<file path="src/rtl/serial_receiver.sv">
// 8N1 serial receiver with mid-bit sampling, a small receive FIFO and sticky
// overflow / framing-error flags that software clears explicitly.
module serial_receiver #(
  parameter int CLKS_PER_BIT = 868,
  parameter int FIFO_DEPTH   = 4
) (
  input  logic       clk,
  input  logic       rst,
  input  logic       rx,
  input  logic       rd_en,
  output logic [7:0] rd_data,
  output logic       rd_valid,
  input  logic       clear_errors,
  output logic       overflow,
  output logic       frame_error
);

  localparam int CNT_W = $clog2(CLKS_PER_BIT);
  localparam int AW    = $clog2(FIFO_DEPTH);
  localparam logic [CNT_W-1:0] HALF_LOAD = CNT_W'(CLKS_PER_BIT / 2 - 1);
  localparam logic [CNT_W-1:0] FULL_LOAD = CNT_W'(CLKS_PER_BIT - 1);
  localparam logic [AW:0]      FULL_CNT  = (AW + 1)'(FIFO_DEPTH);

  typedef enum logic [2:0] {IDLE, START, DATA, STOP, WAIT_HIGH} state_t;

  state_t             state, state_next;
  logic               rx_meta, rxs;
  logic [CNT_W-1:0]   cnt;
  logic [2:0]         bit_idx;
  logic [7:0]         shift;
  logic               push_req;
  logic               cnt_done;

  logic load_half, load_full, shift_en, push_set, ferr_set;

  logic [7:0]  mem [FIFO_DEPTH];
  logic [AW-1:0] wr_ptr, rd_ptr;
  logic [AW:0]   count;
  logic          pop, full, push_ok, ovf_evt;

  // Synchronizer idles high so reset never looks like a start bit.
  // NOTE: sequential state uses non-blocking assignments so every flop samples
  // pre-edge values, independent of block ordering.
  always_ff @(posedge clk) begin
    if (rst) begin
      rx_meta <= 1'b1;
      rxs     <= 1'b1;
    end else begin
      rx_meta <= rx;
      rxs     <= rx_meta;
    end
  end

  assign cnt_done = (cnt == '0);

  always_ff @(posedge clk) begin
    if (rst) state <= IDLE;
    else     state <= state_next;
  end

  // NOTE: every combinational output gets a default first so no path leaves
  // it unassigned and infers a latch.
  always_comb begin
    state_next = state;
    case (state)
      IDLE:      if (!rxs) state_next = START;
      START:     if (cnt_done) state_next = rxs ? IDLE : DATA;
      DATA:      if (cnt_done && bit_idx == 3'd7) state_next = STOP;
      STOP:      if (cnt_done) state_next = rxs ? IDLE : WAIT_HIGH;
      WAIT_HIGH: if (rxs) state_next = IDLE;
      default:   state_next = IDLE;
    endcase
  end

  always_comb begin
    load_half = 1'b0;
    load_full = 1'b0;
    shift_en  = 1'b0;
    push_set  = 1'b0;
    ferr_set  = 1'b0;
    case (state)
      IDLE:  load_half = !rxs;
      START: load_full = cnt_done && !rxs;
      DATA: begin
        shift_en  = cnt_done;
        load_full = cnt_done;
      end
      STOP: begin
        push_set = cnt_done && rxs;
        ferr_set = cnt_done && !rxs;
      end
      default: ;
    endcase
  end

  always_ff @(posedge clk) begin
    if (rst) begin
      cnt      <= '0;
      bit_idx  <= '0;
      shift    <= '0;
      push_req <= 1'b0;
    end else begin
      push_req <= push_set;
      if (load_half) begin
        cnt     <= HALF_LOAD;
        bit_idx <= '0;
      end else if (load_full) begin
        cnt <= FULL_LOAD;
      end else if (!cnt_done) begin
        cnt <= cnt - 1'b1;
      end
      if (shift_en) begin
        shift   <= {rxs, shift[7:1]};
        bit_idx <= bit_idx + 1'b1;
      end
    end
  end

  // A full FIFO still accepts a push when the head leaves in the same cycle.
  assign rd_valid = (count != '0);
  assign rd_data  = mem[rd_ptr];
  assign full     = (count == FULL_CNT);
  assign pop      = rd_en && rd_valid;
  assign push_ok  = push_req && (!full || pop);
  assign ovf_evt  = push_req && full && !pop;

  // NOTE: storage is small, so it is reset to make an empty FIFO read 8'h00.
  always_ff @(posedge clk) begin
    if (rst) begin
      for (int i = 0; i < FIFO_DEPTH; i++) mem[i] <= '0;
      wr_ptr <= '0;
      rd_ptr <= '0;
      count  <= '0;
    end else begin
      if (push_ok) begin
        mem[wr_ptr] <= shift;
        wr_ptr      <= wr_ptr + 1'b1;
      end
      if (pop) rd_ptr <= rd_ptr + 1'b1;
      case ({push_ok, pop})
        2'b10:   count <= count + 1'b1;
        2'b01:   count <= count - 1'b1;
        default: count <= count;
      endcase
    end
  end

  // A new error event in the clearing cycle wins over clear_errors.
  always_ff @(posedge clk) begin
    if (rst) begin
      overflow    <= 1'b0;
      frame_error <= 1'b0;
    end else begin
      overflow    <= (overflow && !clear_errors) || ovf_evt;
      frame_error <= (frame_error && !clear_errors) || ferr_set;
    end
  end

endmodule

</file>
<file path="config.mk">
export PLATFORM = ihp-sg13g2
export DESIGN_NAME = serial_receiver
export DESIGN_NICKNAME = d
export VERILOG_FILES = /design/src/rtl/serial_receiver.sv
export SDC_FILE = /design/constraint.sdc
export NUM_CORES = 1
export LEC_CHECK = 0
export BUFFER_PORTS_ARGS = -buffer_cell sg13g2_buf_2
export CAP_MARGIN = 0
export CORE_MARGIN = 22
export CORE_UTILIZATION = 30
export DETAILED_ROUTE_END_ITERATION = 8
export REMOVE_ABC_BUFFERS = 1
export SLEW_MARGIN = 20
export SYNTH_ARGS = -nofsm -noshare
export SYNTH_HDL_FRONTEND = slang
export SYNTH_SLANG_ARGS = --single-unit
</file>
<file path="constraint.sdc">
create_clock -name clk -period 1.1 [get_ports clk]
set_input_delay 0.22 -clock clk [delete_from_list [all_inputs] [get_ports clk]]
set_output_delay 0.22 -clock clk [all_outputs]
set_load 0.02 [all_outputs]
</file>
<file path="ihp-sg13g2_excerpts/config.mk">
# Some lines of ihp-sg13g2/config.mk
# A value set with ?= is a default, which the design's own settings replace.
export DONT_USE_CELLS += \
sg13g2_lgcp_1 \
sg13g2_sighold \
sg13g2_slgcp_1 \
sg13g2_dfrbp_2
export MIN_ROUTING_LAYER    ?= Metal2
export MAX_ROUTING_LAYER    ?= Metal5
</file>
<file path="ihp-sg13g2_excerpts/tech.lef">
# Some lines of ihp-sg13g2/lef/sg13g2_tech.lef
LAYER Metal1
  TYPE ROUTING ;
  DIRECTION HORIZONTAL ;
  PITCH 0.42 ;
  WIDTH 0.16 ;
END Metal1
LAYER Metal2
  TYPE ROUTING ;
  DIRECTION VERTICAL ;
  PITCH 0.48 ;
  WIDTH 0.20 ;
END Metal2
LAYER Metal3
  TYPE ROUTING ;
  DIRECTION HORIZONTAL ;
  PITCH 0.42 ;
  WIDTH 0.20 ;
END Metal3
LAYER Metal4
  TYPE ROUTING ;
  DIRECTION VERTICAL ;
  PITCH 0.48 ;
  WIDTH 0.20 ;
END Metal4
LAYER Metal5
  TYPE ROUTING ;
  DIRECTION HORIZONTAL ;
  PITCH 0.42 ;
  WIDTH 0.20 ;
END Metal5
# Some lines of ihp-sg13g2/lef/sg13g2_stdcell.lef
SITE CoreSite
  CLASS CORE ;
  SIZE 0.48 BY 3.78 ;
END CoreSite
</file>
<file path="ihp-sg13g2_excerpts/setRC.tcl">
# Some lines of ihp-sg13g2/setRC.tcl
# Resistance in kohm and capacitance in pF, per um of wire. Final timing uses extracted values instead.
set_layer_rc -layer Metal2 -resistance 2.53519E-03 -capacitance 1.69121E-04
set_layer_rc -layer Metal3 -resistance 1.54329E-03 -capacitance 1.82832E-04
set_layer_rc -layer Metal4 -resistance 6.31424E-04 -capacitance 1.66454E-04
set_layer_rc -layer Metal5 -resistance 6.84051E-04 -capacitance 8.57431E-05
set_wire_rc -signal -resistance 2.07259E-03 -capacitance 1.73072E-04
set_wire_rc -clock -resistance 2.48603E-03 -capacitance 1.44812E-04
</file>
<file path="ihp-sg13g2_excerpts/cells.lib">
/* An excerpt, not the whole library; the values are those that the flow read. It holds, for a
   selection of cell families, the type with the most total area after synthesis (run 1). Some cells
   of the worst setup path after synthesis (run 1) are included. Some of that path's arcs have their
   delay table, with only the index points near the path's slews and loads. Further tables are
   examples, with their first few index points only. Other cells, attributes and tables are omitted.
   */
/* ihp-sg13g2/lib/sg13g2_stdcell_typ_1p20V_25C.lib */
library (sg13g2_stdcell_typ_1p20V_25C) {
  delay_model : table_lookup;
  capacitive_load_unit (1,pf);
  leakage_power_unit : "1pW";
  time_unit : "1ns";
  voltage_unit : "1V";
  nom_temperature : 25;
  nom_voltage : 1.2;
  operating_conditions (sg13g2_stdcell_typ_1p20V_25C) {
    process : 1;
    temperature : 25;
    voltage : 1.2;
  }
  power_lut_template (POWER_7x7ds1) {
    variable_1 : input_transition_time;
    variable_2 : total_output_net_capacitance;
  }
  lu_table_template (TIMING_DELAY_7x7ds1) {
    variable_1 : input_net_transition;
    variable_2 : total_output_net_capacitance;
  }
  power_lut_template (passive_POWER_7x1ds1) {
    variable_1 : input_transition_time;
  }
  cell (sg13g2_a21oi_1) {
    area : 9.072;
    cell_leakage_power : 114.477;
    pin (Y) {
      direction : "output";
      function : "!((A1*A2)+B1)";
      max_capacitance : 0.3;
    }
    pin (A1) {
      direction : "input";
      capacitance : 0.00301392;
    }
    pin (A2) {
      direction : "input";
      capacitance : 0.00304949;
    }
    pin (B1) {
      direction : "input";
      capacitance : 0.00287829;
    }
  }
  cell (sg13g2_buf_2) {
    area : 9.072;
    pin (X) {
      direction : "output";
      function : "A";
      max_capacitance : 0.6;
      timing () {
        related_pin : "A";
        timing_sense : positive_unate;
        timing_type : combinational;
        cell_rise (TIMING_DELAY_7x7ds1) {
          index_1 ("0.0186, 0.0966");
          index_2 ("0.001, 0.0468, 0.078");
          values ( \
            "0.0560683, 0.126202, 0.169967", \
            "0.0935084, 0.164723, 0.20844" \
          );
        }
      }
    }
    pin (A) {
      direction : "input";
      capacitance : 0.00261926;
    }
  }
  cell (sg13g2_dfrbpq_1) {
    area : 48.9888;
    cell_leakage_power : 510.516;
    pin (Q) {
      direction : "output";
      function : "IQ";
      max_capacitance : 0.3;
      timing () {
        related_pin : "CLK";
        timing_sense : non_unate;
        timing_type : rising_edge;
        cell_fall (TIMING_DELAY_7x7ds1) {
          index_1 ("0.0186, 0.0966, 0.174");
          index_2 ("0.001, 0.0234");
          values ( \
            "0.154285, 0.209118", \
            "0.191894, 0.246853", \
            "0.217177, 0.272107" \
          );
        }
      }
    }
    pin (CLK) {
      direction : "input";
      capacitance : 0.00276968;
      internal_power () {
        rise_power (passive_POWER_7x1ds1) {
          index_1 ("0.0186, 0.0966, 0.174");
          values ( \
            "0.0110468, 0.0106605, 0.0106869" \
          );
        }
      }
    }
    pin (D) {
      direction : "input";
      capacitance : 0.00141962;
    }
    pin (RESET_B) {
      direction : "input";
      capacitance : 0.00508666;
    }
    ff (IQ,IQN) {
      clear : "RESET_B'";
      clocked_on : "CLK";
      next_state : "D";
    }
  }
  cell (sg13g2_mux2_1) {
    area : 18.144;
    cell_leakage_power : 246.339;
    pin (X) {
      direction : "output";
      function : "(!S*A0)+(S*A1)";
      max_capacitance : 0.3;
      internal_power () {
        related_pin : "S";
        rise_power (POWER_7x7ds1) {
          index_1 ("0.0186, 0.0966, 0.174");
          index_2 ("0.001, 0.0234, 0.039");
          values ( \
            "0.00907677, 0.00945737, 0.00948487", \
            "0.00898543, 0.00934673, 0.00940513", \
            "0.00895423, 0.00924473, 0.00930633" \
          );
        }
      }
    }
    pin (A0) {
      direction : "input";
      capacitance : 0.00278055;
    }
    pin (A1) {
      direction : "input";
      capacitance : 0.00288461;
    }
    pin (S) {
      direction : "input";
      capacitance : 0.00505031;
    }
  }
  cell (sg13g2_nand2_1) {
    area : 7.2576;
    cell_leakage_power : 81.2456;
    pin (Y) {
      direction : "output";
      function : "!(A*B)";
      max_capacitance : 0.3;
    }
    pin (A) {
      direction : "input";
      capacitance : 0.00288593;
    }
    pin (B) {
      direction : "input";
      capacitance : 0.00297812;
    }
  }
  cell (sg13g2_nor2b_1) {
    area : 9.072;
    pin (Y) {
      direction : "output";
      function : "!(A+!B_N)";
      max_capacitance : 0.3;
      timing () {
        related_pin : "B_N";
        timing_sense : positive_unate;
        timing_type : combinational;
        cell_fall (TIMING_DELAY_7x7ds1) {
          index_1 ("0.0186, 0.0966, 0.174");
          index_2 ("0.001, 0.0234");
          values ( \
            "0.0589287, 0.112919", \
            "0.0923238, 0.147495", \
            "0.113054, 0.169206" \
          );
        }
      }
    }
    pin (A) {
      direction : "input";
      capacitance : 0.00292348;
    }
    pin (B_N) {
      direction : "input";
      capacitance : 0.00226593;
    }
  }
  cell (sg13g2_o21ai_1) {
    area : 9.072;
    pin (Y) {
      direction : "output";
      function : "!((A1+A2)*B1)";
      max_capacitance : 0.3;
      timing () {
        related_pin : "A1";
        timing_sense : negative_unate;
        timing_type : combinational;
        cell_rise (TIMING_DELAY_7x7ds1) {
          index_1 ("0.0186, 0.0966, 0.174");
          index_2 ("0.001, 0.0234, 0.039");
          values ( \
            "0.0668415, 0.223627, 0.330984", \
            "0.0953483, 0.256032, 0.363672", \
            "0.113884, 0.283765, 0.391799" \
          );
        }
      }
    }
    pin (A1) {
      direction : "input";
      capacitance : 0.00337155;
    }
    pin (A2) {
      direction : "input";
      capacitance : 0.0033406;
    }
    pin (B1) {
      direction : "input";
      capacitance : 0.00320963;
    }
  }
  cell (sg13g2_or3_1) {
    area : 12.7008;
    pin (X) {
      direction : "output";
      function : "(A+B+C)";
      max_capacitance : 0.3;
      timing () {
        related_pin : "C";
        timing_sense : positive_unate;
        timing_type : combinational;
        cell_rise (TIMING_DELAY_7x7ds1) {
          index_1 ("0.0966, 0.174, 0.3294");
          index_2 ("0.001, 0.0234");
          values ( \
            "0.0926472, 0.159668", \
            "0.11542, 0.183625", \
            "0.147481, 0.219189" \
          );
        }
      }
    }
    pin (A) {
      direction : "input";
      capacitance : 0.00259423;
    }
    pin (B) {
      direction : "input";
      capacitance : 0.00252763;
    }
    pin (C) {
      direction : "input";
      capacitance : 0.00240308;
    }
  }
}
</file>
# Cells and area after synthesis (run 1), for the excerpt's cell types
# synth_cell_usage
lib_cell	count	area_um2
dfrbpq_1	70	3429.2
mux2_1	26	471.7
a21oi_1	35	317.5
nand2_1	35	254.0
nor2b_1	20	181.4
o21ai_1	18	163.3
buf_2	3	27.2
or3_1	2	25.4
types not in the excerpt (23)	121	1368.0
all cells	330	6237.8

# Cell delays on the worst setup path before layout (run 1)
# No wires, ideal clock.
# synth_path_start
path_type	flip-flop to flip-flop
launch_clk_at_ns	0.0000
# synth_path_arcs
lib_cell	pins	edges	input_slew_ns	fanout	load_pF	cell_delay_ns
dfrbpq_1	CLK->Q	rise->fall	0.0000	8	0.0220	0.1966
or2_1	A->X	fall->fall	0.0746	3	0.0086	0.1359
o21ai_1	A1->Y	fall->rise	0.0449	5	0.0221	0.2253
or3_1	C->X	rise->rise	0.2499	1	0.0027	0.1363
buf_2	A->X	rise->rise	0.0311	8	0.0408	0.1231
mux2_1	S->X	rise->fall	0.0925	1	0.0022	0.1739
nor2b_1	B_N->Y	fall->fall	0.0338	1	0.0014	0.0665
# synth_path_end
arrival_ns	1.0577
t_required_ns	0.9776
path_slack_ns	-0.0801

==> results.sh, run 1 <==
export IMPL_crit_chain="buf_8 > mux4_1 > buf_2"
export IMPL_postRouteAntennaNets=0
export IMPL_maxSlewHeadroom=0.911
export IMPL_drive_gt1_frac=0.210
export IMPL_cp_top_family="multiplexers"
export IMPL_synth_seq_cells=70
export IMPL_layout_commonest_cell="tiehi"
export IMPL_drv_fanout=1
export IMPL_crit_type="reg -> out"
export IMPL_power_frac_clock=0.399
export IMPL_switching_power_mw=1.47
export IMPL_hold_slack_ps=80.5
export IMPL_clk_path_buf_depth=2
export IMPL_cts_made_buffers=17
export IMPL_clk_pin_slew_worst_paths_ps=30
export IMPL_vias=2655
export IMPL_reg2reg_slack_ps=-30
export IMPL_routed_via_density=5.46
export IMPL_crit_cells=3
export IMPL_fin_crit_sh=1.06
export IMPL_die_w_um=188
export IMPL_combPwrFrac=0.128
export IMPL_path_buf_inv=2
export IMPL_final_setup_worst_slack_ps=-65.8
export IMPL_reg2regPathDepth=8
export IMPL_hold_class="in -> reg"
export IMPL_power_leakage_nw=786
export IMPL_intPower_mw=6.33
export IMPL_setup_viol=20
export IMPL_reg2reg_to="mem[1][5]"
export IMPL_p_seq_frac=0.473
export IMPL_yosysWarnings=1
export IMPL_postRouteWirelength_um=10300
export IMPL_rsz0062_at_grt="true"
export IMPL_num_nets_final=483
export IMPL_hold_violations=0
export IMPL_violations="fanout limit, setup timing"
export IMPL_synthToLayoutAreaGrowth_pct=35.0
export IMPL_crit_required_ps=880
export IMPL_first_pass_iters=4
export IMPL_grt_overflow_total=0
export IMPL_row_count=37
export IMPL_syn_mean_instance_area_um2=18.9
export IMPL_drtIter0Drc=102
export IMPL_clk_latency_ps=300
export IMPL_cts_root_buf="buf_8"
export IMPL_core_area_mm2=0.0201
export IMPL_die_height_um=188
export IMPL_final_cell_mix="tiehi, dfrbpq_1, buf_1"
export IMPL_synth_flop_cell="dfrbpq_1"
export IMPL_cp_slowest_stage_delay_ps=240
export IMPL_outcome="complete, but fails checks"
export IMPL_period_needed_ps=1170
export IMPL_grt_pass1_wl_um=16800
export IMPL_fmax_ghz=0.858
export IMPL_r2r_start="count[1]"
export IMPL_p_sw_frac=0.188
export IMPL_synth_cells=330
export IMPL_drv_cap=0
export IMPL_synth_yosys_seq_area_share=0.550
export IMPL_port_buffers=15
export IMPL_worstSetupEndpoint="rd_data[7]"
export IMPL_pin_count=16
export IMPL_numClockSinks=70
export IMPL_fillers=1204
export IMPL_multi_input_area_mm2=0.00285
export IMPL_slowest_stage="mux4_1"
export IMPL_grt_pass1_vias=2778
export IMPL_tightest_slew_ps=222
export IMPL_tap_cells=0
export IMPL_syn_area_mm2=0.00624
export IMPL_diodes=0
export IMPL_cp_end_kind="output port"
export IMPL_htree_num_levels=4
export IMPL_grt_max_degree=17
export IMPL_start_kind="flip-flop"
export IMPL_dp_hpwl_um=7290
export IMPL_slew_violations=0
export IMPL_total_power_mw=7.80
export IMPL_vdd_drop_max_mv=16.1
export IMPL_gp_congestion=0.484
export IMPL_cp_max_fo=8
export IMPL_die_area_mm2=0.0354
export IMPL_cp_data_arrival_time_ps=950
export IMPL_ff_latch_area_mm2=0.00343
export IMPL_antenna_found_initial=0
export IMPL_cts_tree="done"
export IMPL_ys_types=31
export IMPL_grt_use_total=0.0407
export IMPL_drt_wirelength_per_cell_um=21.3
export IMPL_fin_worst_skew_ps=20.3
export IMPL_remaining_drc_errors=0
export IMPL_start_util=0.310
export IMPL_p_per_area_mw_per_mm2=927
registers in the layout (all words and copies together), names as in the netlist, named ones only:
signal       count
frame_error      1
count            3
rd_ptr           2
wr_ptr           2
overflow         1
mem             32
state            3
push_req         1
rxs              1
cnt             10
bit_idx          3
shift            8
rx_meta          1
worst min-delay path by stage:
stage,endpoint,startpoint,cells past startpoint,slack [ps]
floorplan,rxs,rx_meta,1,270
global placement,rxs,rx_meta,1,270
detailed placement,rxs,rx_meta,1,270
CTS,rx_meta,rx,2,80
global route,rx_meta,rx,2,70
finish,rx_meta,rx,2,80
cell usage after synthesis (3+ instances only):
| library cell | instances | area share |
|---|---|---|
| dfrbpq_1 | 70 | 0.55 |
| a21oi_1 | 35 | 0.051 |
| nand2_1 | 35 | 0.041 |
| mux2_1 | 26 | 0.076 |
| nor2_1 | 21 | 0.024 |
| nor2b_1 | 20 | 0.029 |
| nand2b_1 | 19 | 0.028 |
| o21ai_1 | 18 | 0.026 |
| and2_1 | 11 | 0.016 |
| buf_1 | 11 | 0.013 |
| mux4_1 | 8 | 0.049 |
| nor3_1 | 8 | 0.012 |
| nand3_1 | 7 | 0.010 |
| or2_1 | 6 | 0.0087 |
| inv_1 | 4 | 0.0035 |
| nand3b_1 | 4 | 0.0081 |
| xor2_1 | 4 | 0.0093 |
| buf_2 | 3 | 0.0044 |
per-stage QoR:
| stage | setup slack, ps | instance area (um^2) | cells | util | setup TNS [ps] |
|---|---|---|---|---|---|
| 6_report | -65.8 | 8420 | 486 | 0.418 | -579 |
| 5_1_grt | -109 | 8420 | 486 | 0.418 | -2900 |
| 4_1_cts | -79.4 | 8030 | 476 | 0.398 | -536 |
| 3_5_place_dp | -55.7 | 7200 | 449 | 0.357 | -1220 |
| 3_3_place_gp | -31.7 | 7200 | 449 | 0.357 | -587 |
| 2_1_floorplan | -307 | 6600 | 383 | - | -5870 |
repair_timing:
item,in CTS,in global routing
hold buffers,0,0
setup endpoints to repair,16,65
pin swaps,2,25
setup buffers,0,10
gates resized for setup,5,57
final cells by class:
type                       count  area share
tie                           70      0.0603
sequential                    70       0.408
clock buffer                  17      0.0890
multi-input combinational    239       0.339
clock inverter                10     0.00647
timing repair buffer          76      0.0946
inverter                       4     0.00259
logic make-up (layout without fill, tap and decap cells):
family	after synthesis	after routing	synth area share
AOI/OAI and AO/OA	58	58	0.0870
and+or+nand+nor	141	141	0.198
DFF	70	70	0.550
xor gates and xnor gates	6	6	0.0140
other	1	70	0.00116
muxes	34	34	0.124
buffers and inverters	20	107	0.0253
power by group through the flow:
stage	Combinational [mW]	Sequential (mW)	Clock (mW)
3_5_place_dp	0.770	3.71	0
2_1_floorplan	0.456	3.72	0
3_3_place_gp	0.750	3.71	0
4_1_cts	0.794	3.68	3.17
6_report	1.00	3.69	3.11
5_1_grt	1.10	3.70	3.29
metal layers:
layer | GRT usage | wire length [um] | up-vias
Metal5 | 0 | 0 | -
Metal4 | 0.000377 | 206 | 0
Metal3 | 0.0658 | 4330 | 35
Metal2 | 0.101 | 5810 | 1187
Metal1 | - | - | 1433
No activity file was read; power rests on OpenSTA's default activity.
==> run 2: changes to the inputs <==
--- a/config.mk
+++ b/config.mk
@@ -9,6 +9,7 @@
 export CAP_MARGIN = 0
 export CORE_MARGIN = 22
 export CORE_UTILIZATION = 30
+export CTS_BUF_LIST = sg13g2_buf_16
 export DETAILED_ROUTE_END_ITERATION = 8
 export REMOVE_ABC_BUFFERS = 1
 export SLEW_MARGIN = 20
==> results.sh, run 2 (same netlist as run 1, synthesis figures left out) <==
export IMPL_cp_slowest_stage_delay_ps=190
export IMPL_cp_top_family="simple AND/OR/NAND/NOR gates"
export IMPL_layout_commonest_cell="tiehi"
export IMPL_top_register="mem"
export IMPL_drt_wirelength_per_cell_um=21.4
export IMPL_r2r_start="count[1]"
export IMPL_power_frac_clock=0.403
export IMPL_reg_largest_list="mem (32), cnt (10), shift (8)"
export IMPL_p_per_area_mw_per_mm2=938
export IMPL_grt_overflow_total=0
export IMPL_dp_hpwl_um=7290
export IMPL_pin_count=16
export IMPL_row_count=37
export IMPL_postRouteWirelength_um=10400
export IMPL_dp_cells=449
export IMPL_fin_worst_skew_ps=21.1
export IMPL_rsz0062_at_grt="true"
export IMPL_core_area_mm2=0.0201
export IMPL_cp_max_fo=8
export IMPL_path_buf_inv=3
export IMPL_worst_path_most_repeated_cell="buf_2"
export IMPL_num_nets_final=481
export IMPL_cts_tree="done"
export IMPL_wl_metal4_um=232
export IMPL_combPwrFrac=0.127
export IMPL_antenna_found_initial=0
export IMPL_vdd_drop_max_mv=20.1
export IMPL_die_height_um=188
export IMPL_crit_cells=8
export IMPL_cts_root_buf="buf_16"
export IMPL_final_cell_mix="tiehi, dfrbpq_1, buf_1"
export IMPL_postRouteAntennaNets=0
export IMPL_fillers=1200
export IMPL_period_needed_ps=1130
export IMPL_drtIter0Drc=103
export IMPL_grt_pass1_wl_um=16800
export IMPL_wl_metal2_um=5810
export IMPL_maxSlewHeadroom=0.917
export IMPL_switching_power_mw=1.47
export IMPL_vias=2650
export IMPL_critPathLaunch="count[1]"
export IMPL_first_pass_iters=4
export IMPL_outcome="complete, but fails checks"
export IMPL_start_kind="flip-flop"
export IMPL_numClockSinks=70
export IMPL_grt_use_total=0.0407
export IMPL_clk_path_buf_depth=2
export IMPL_die_area_mm2=0.0354
export IMPL_reg2reg_to="mem[1][5]"
export IMPL_hold_slack_ps=161
export IMPL_port_buffers=15
export IMPL_final_setup_worst_slack_ps=-26.1
export IMPL_cp_data_arrival_time_ps=1210
export IMPL_crit_chain="or2_1 > o21ai_1 > buf_2 > buf_2 > nor3_2 > buf_8 > nand2b_1 > a21oi_2"
export IMPL_fin_util=0.416
export IMPL_clk_pin_slew_worst_paths_ps=20
export IMPL_cts_made_buffers=17
export IMPL_dr_wl_metal3_um=4330
export IMPL_diodes=0
export IMPL_die_w_um=188
export IMPL_hold_class="in -> reg"
export IMPL_gp_congestion=0.484
export IMPL_slew_violations=0
export IMPL_drive_gt1_frac=0.200
export IMPL_crit_type="reg -> reg"
export IMPL_drv_cap=0
export IMPL_cp_end_kind="flip-flop"
export IMPL_clk_latency_ps=220
export IMPL_routed_via_density=5.48
export IMPL_start_util=0.310
export IMPL_fmax_ghz=0.888
export IMPL_worstSetupEndpoint="mem[1][5]"
export IMPL_intPower_mw=6.38
export IMPL_tns_ps=-158
export IMPL_fin_area_mm2=0.00837
export IMPL_slowest_stage="nor3_2"
export IMPL_tap_cells=0
export IMPL_largest_reg_flops=32
export IMPL_setup_viol=11
export IMPL_placed_area_mm2=0.00720
export IMPL_hold_buffers=0
export IMPL_total_power_mw=7.85
export IMPL_pre_cts_ws_ps=-55.7
export IMPL_grt_max_degree=17
export IMPL_reg2reg_slack_ps=-30
export IMPL_tightest_slew_ps=208
export IMPL_htree_num_levels=4
export IMPL_power_leakage_nw=790
export IMPL_hold_violations=0
export IMPL_grt_pass1_vias=2772
export IMPL_remaining_drc_errors=0
export IMPL_violations="fanout limit, setup timing"
export IMPL_fin_crit_sh=1.02
export IMPL_p_seq_frac=0.470
export IMPL_p_sw_frac=0.187
export IMPL_synthToLayoutAreaGrowth_pct=34.2
export IMPL_reg2regPathDepth=8
export IMPL_drv_fanout=1
export IMPL_crit_required_ps=1190
export IMPL_min_from="rx"
export IMPL_fin_cells=484
## run 2: area by class of cell
class / instances / area [um^2] / area share
sequential: 70 / 3430 / 0.410
multi-input combinational: 239 / 2830 / 0.338
clock buffer: 17 / 771 / 0.0921
timing repair buffer: 74 / 757 / 0.0904
tie: 70 / 508 / 0.0607
clock inverter: 10 / 54.4 / 0.00650
inverter: 4 / 21.8 / 0.00260
## run 2: power by group through the flow
| stage | Sequential, mW | Clock [mW] | Combinational [mW] |
|---|---|---|---|
| 2_1_floorplan | 3.72 | 0 | 0.456 |
| 3_3_place_gp | 3.71 | 0 | 0.750 |
| 3_5_place_dp | 3.71 | 0 | 0.770 |
| 4_1_cts | 3.68 | 3.22 | 0.794 |
| 5_1_grt | 3.70 | 3.34 | 1.10 |
| 6_report | 3.69 | 3.16 | 0.998 |
## run 2: worst min-delay path by stage
stage / endpoint / cells after the start / slack, ps
after global placement: rxs / 1 / 270
after floorplan: rxs / 1 / 270
after global routing: rx_meta / 2 / 160
final: rx_meta / 2 / 160
after detailed placement: rxs / 1 / 270
after CTS: rx_meta / 2 / 160
## run 2: repair_timing
action	CTS	global route
hold endpoints to repair	0	0
gates resized for setup	5	50
endpoints found under the setup margin	16	60
setup buffers	0	8
pin swaps	2	21
## run 2: layer usage
metal / vias to the layer above / GRT usage / part of all wire
Metal5: - / 0 / 0
Metal4: 0 / 0.000377 / 0.022
Metal3: 42 / 0.0655 / 0.42
Metal2: 1179 / 0.101 / 0.56
Metal1: 1429 / - / -
==> run 3: changes to the inputs <==
--- a/config.mk
+++ b/config.mk
@@ -5,6 +5,7 @@
 export SDC_FILE = /design/constraint.sdc
 export NUM_CORES = 1
 export LEC_CHECK = 0
+export ABC_AREA = 1
 export BUFFER_PORTS_ARGS = -buffer_cell sg13g2_buf_2
 export CAP_MARGIN = 0
 export CORE_MARGIN = 22
==> results.sh, run 3 <==
export IMPL_outcome="complete, but fails checks"
export IMPL_violations="fanout limit, setup timing"
export IMPL_num_nets_final=553
export IMPL_layout_commonest_cell="tiehi"
export IMPL_drt_wirelength_per_cell_um=20.3
export IMPL_vias=2925
export IMPL_power_leakage_nw=773
export IMPL_drv_fanout=1
export IMPL_die_height_um=187
export IMPL_path_buf_inv=3
export IMPL_diodes=0
export IMPL_clk_latency_ps=210
export IMPL_switching_power_mw=2.34
export IMPL_numClockSinks=70
export IMPL_fin_area_mm2=0.00850
export IMPL_maxSlewHeadroom=0.917
export IMPL_cts_root_buf="buf_16"
export IMPL_synthSimpleGateAreaFrac=0.196
export IMPL_final_cell_mix="tiehi, dfrbpq_1, nand2_1"
export IMPL_placed_area_mm2=0.00718
export IMPL_htree_num_levels=4
export IMPL_syn_mean_instance_area_um2=15.7
export IMPL_ys_types=27
export IMPL_synth_flop_cell="dfrbpq_1"
export IMPL_reg_largest_list="mem (32), cnt (10), shift (8)"
export IMPL_dr_wl_metal3_um=4690
export IMPL_synth_compound_area_frac=0.145
export IMPL_cp_max_fo=4
export IMPL_largest_reg_flops=32
export IMPL_syn_area_mm2=0.00616
export IMPL_p_seq_frac=0.422
export IMPL_tap_cells=0
export IMPL_slowest_stage="dfrbpq_2"
export IMPL_period_needed_ps=1180
export IMPL_die_w_um=187
export IMPL_combPwrFrac=0.252
export IMPL_yosysTopAreaCellShare=0.557
export IMPL_drtIter0Drc=129
export IMPL_top_register="mem"
export IMPL_wl_metal4_um=565
export IMPL_p_per_area_mw_per_mm2=1140
export IMPL_clk_pin_slew_worst_paths_ps=20
export IMPL_cts_made_buffers=17
export IMPL_synth_common_cells="dfrbpq_1, nand2_1, inv_1"
export IMPL_gp_congestion=0.475
export IMPL_drv_cap=0
export IMPL_clk_path_buf_depth=2
export IMPL_synth_cells=393
export IMPL_synth_comb_area_leader="simple AND/OR/NAND/NOR gates"
export IMPL_synthToLayoutAreaGrowth_pct=38.0
export IMPL_hold_class="in -> reg"
export IMPL_synth_top_area_cell="dfrbpq_1"
export IMPL_pin_count=16
export IMPL_fmax_ghz=0.847
export IMPL_cp_data_arrival_time_ps=1270
export IMPL_cp_end_kind="flip-flop"
export IMPL_final_setup_worst_slack_ps=-80.0
export IMPL_hold_buffers=0
export IMPL_p_sw_frac=0.242
export IMPL_port_buffers=15
export IMPL_remaining_drc_errors=0
export IMPL_start_kind="flip-flop"
export IMPL_wl_metal2_um=6040
export IMPL_cp_slowest_stage_delay_ps=180
export IMPL_grt_overflow_total=0
export IMPL_dp_hpwl_um=7950
export IMPL_die_area_mm2=0.0351
export IMPL_synth_xor_area_frac=0.00707
export IMPL_drive_gt1_frac=0.227
export IMPL_synthMuxAreaShare=0.0265
export IMPL_core_area_mm2=0.0200
export IMPL_first_pass_iters=4
export IMPL_crit_required_ps=1190
export IMPL_synth_seq_cells=70
export IMPL_tightest_slew_ps=207
export IMPL_crit_type="reg -> reg"
export IMPL_power_frac_clock=0.326
export IMPL_row_count=37
export IMPL_rsz0062_at_grt="true"
export IMPL_hold_violations=0
export IMPL_vdd_drop_max_mv=10.9
export IMPL_fin_worst_skew_ps=8.56
export IMPL_postRouteAntennaNets=0
export IMPL_grt_max_degree=17
export IMPL_synth_most_common_cell="dfrbpq_1"
export IMPL_setup_viol=26
export IMPL_intPower_mw=7.33
export IMPL_postRouteWirelength_um=11300
export IMPL_antenna_found_initial=0
export IMPL_start_util=0.308
export IMPL_cp_top_family="simple AND/OR/NAND/NOR gates"
export IMPL_routed_via_density=5.26
export IMPL_grt_use_total=0.0437
export IMPL_grt_pass1_wl_um=17900
export IMPL_crit_chain="nor2_2 > nand3_1 > nor3_2 > buf_1 > nand2_2 > buf_1 > buf_1 > o21ai_1 > nor2_2 > nor2_2"
export IMPL_synth_yosys_seq_area_share=0.557
export IMPL_grt_pass1_vias=2958
export IMPL_slew_violations=0
export IMPL_fin_crit_sh=1.07
export IMPL_yosysWarnings=1
export IMPL_tns_ps=-1190
export IMPL_cts_tree="done"
export IMPL_ys_top_cells_by_area="dfrbpq_1, nand2_1, a21oi_1"
-- run 3: cell count changes after synthesis, moves of 8 or more --
| cell | delta |
|---|---|
| mux4_1 | -8 |
| a21oi_1 | +9 |
| inv_1 | +48 |
| nand3_1 | +8 |
| nor2b_1 | -16 |
| nand2b_1 | -11 |
| nor2_1 | +11 |
| o21ai_1 | +23 |
| mux2_1 | -17 |
| and2_1 | -11 |
| a22oi_1 | +8 |
| nand2_1 | +29 |
| nand2_2 | +8 |
-- run 3: metal layers --
layer	part of all wire	track usage
Metal2	0.53	0.112
Metal3	0.41	0.0667
Metal4	0.050	0.00152
Metal5	0	0
-- run 3: timing repair --
| action | in CTS | in global routing |
|---|---|---|
| setup endpoints to repair | 42 | 69 |
| pin swaps | 13 | 18 |
| setup buffers | 8 | 8 |
| resized for setup | 31 | 39 |
-- run 3: final timing paths --
kind	startpoint	end	depth (start not counted)	slack [ps]
setup / recovery	cnt[1]	cnt[8]	10	-80
hold / removal	rx	rx_meta	2	180
setup reg to reg	cnt[1]	cnt[8]	10	-80
hold reg to reg	rx_meta	rxs	1	260
-- run 3: power groups by stage --
stage | logic [mW] | clock network, mW | registers, mW
after floorplan | 1.20 | 0 | 4.09
final | 2.43 | 3.16 | 4.09
after CTS | 2.24 | 3.22 | 4.06
after global routing | 2.69 | 3.31 | 4.11
after detailed placement | 1.90 | 0 | 4.09
after global placement | 1.84 | 0 | 4.07
-- run 3: kinds of logic after synthesis --
group                  Yosys count
flip-flops                      70
other                            1
XOR/XNOR                         3
AO/OA/AOI/OAI                   96
multiplexers                     9
AND/OR/NAND/NOR                147
buffers and inverters           67
-- run 3: area by class of cell --
class	instances	area, um^2
repair buffers	79	927
tie cells	70	508
fillers	1217	11500
flip-flops and latches	70	3440
clock inverters	10	54.4
inverters	55	314
clock buffers	17	771
multi-input cells	255	2480
-- run 3: through the flow --
stage	util	hold slack, ps	power [mW]	setup WS, ps	cells
floorplan	-	253	5.30	-468	450
global placement	0.359	259	5.91	-59.3	513
detailed placement	0.359	261	5.99	-142	513
CTS	0.413	166	9.52	-99.1	548
global route	0.425	176	10.1	-179	556
finish	0.425	179	9.68	-80.0	556
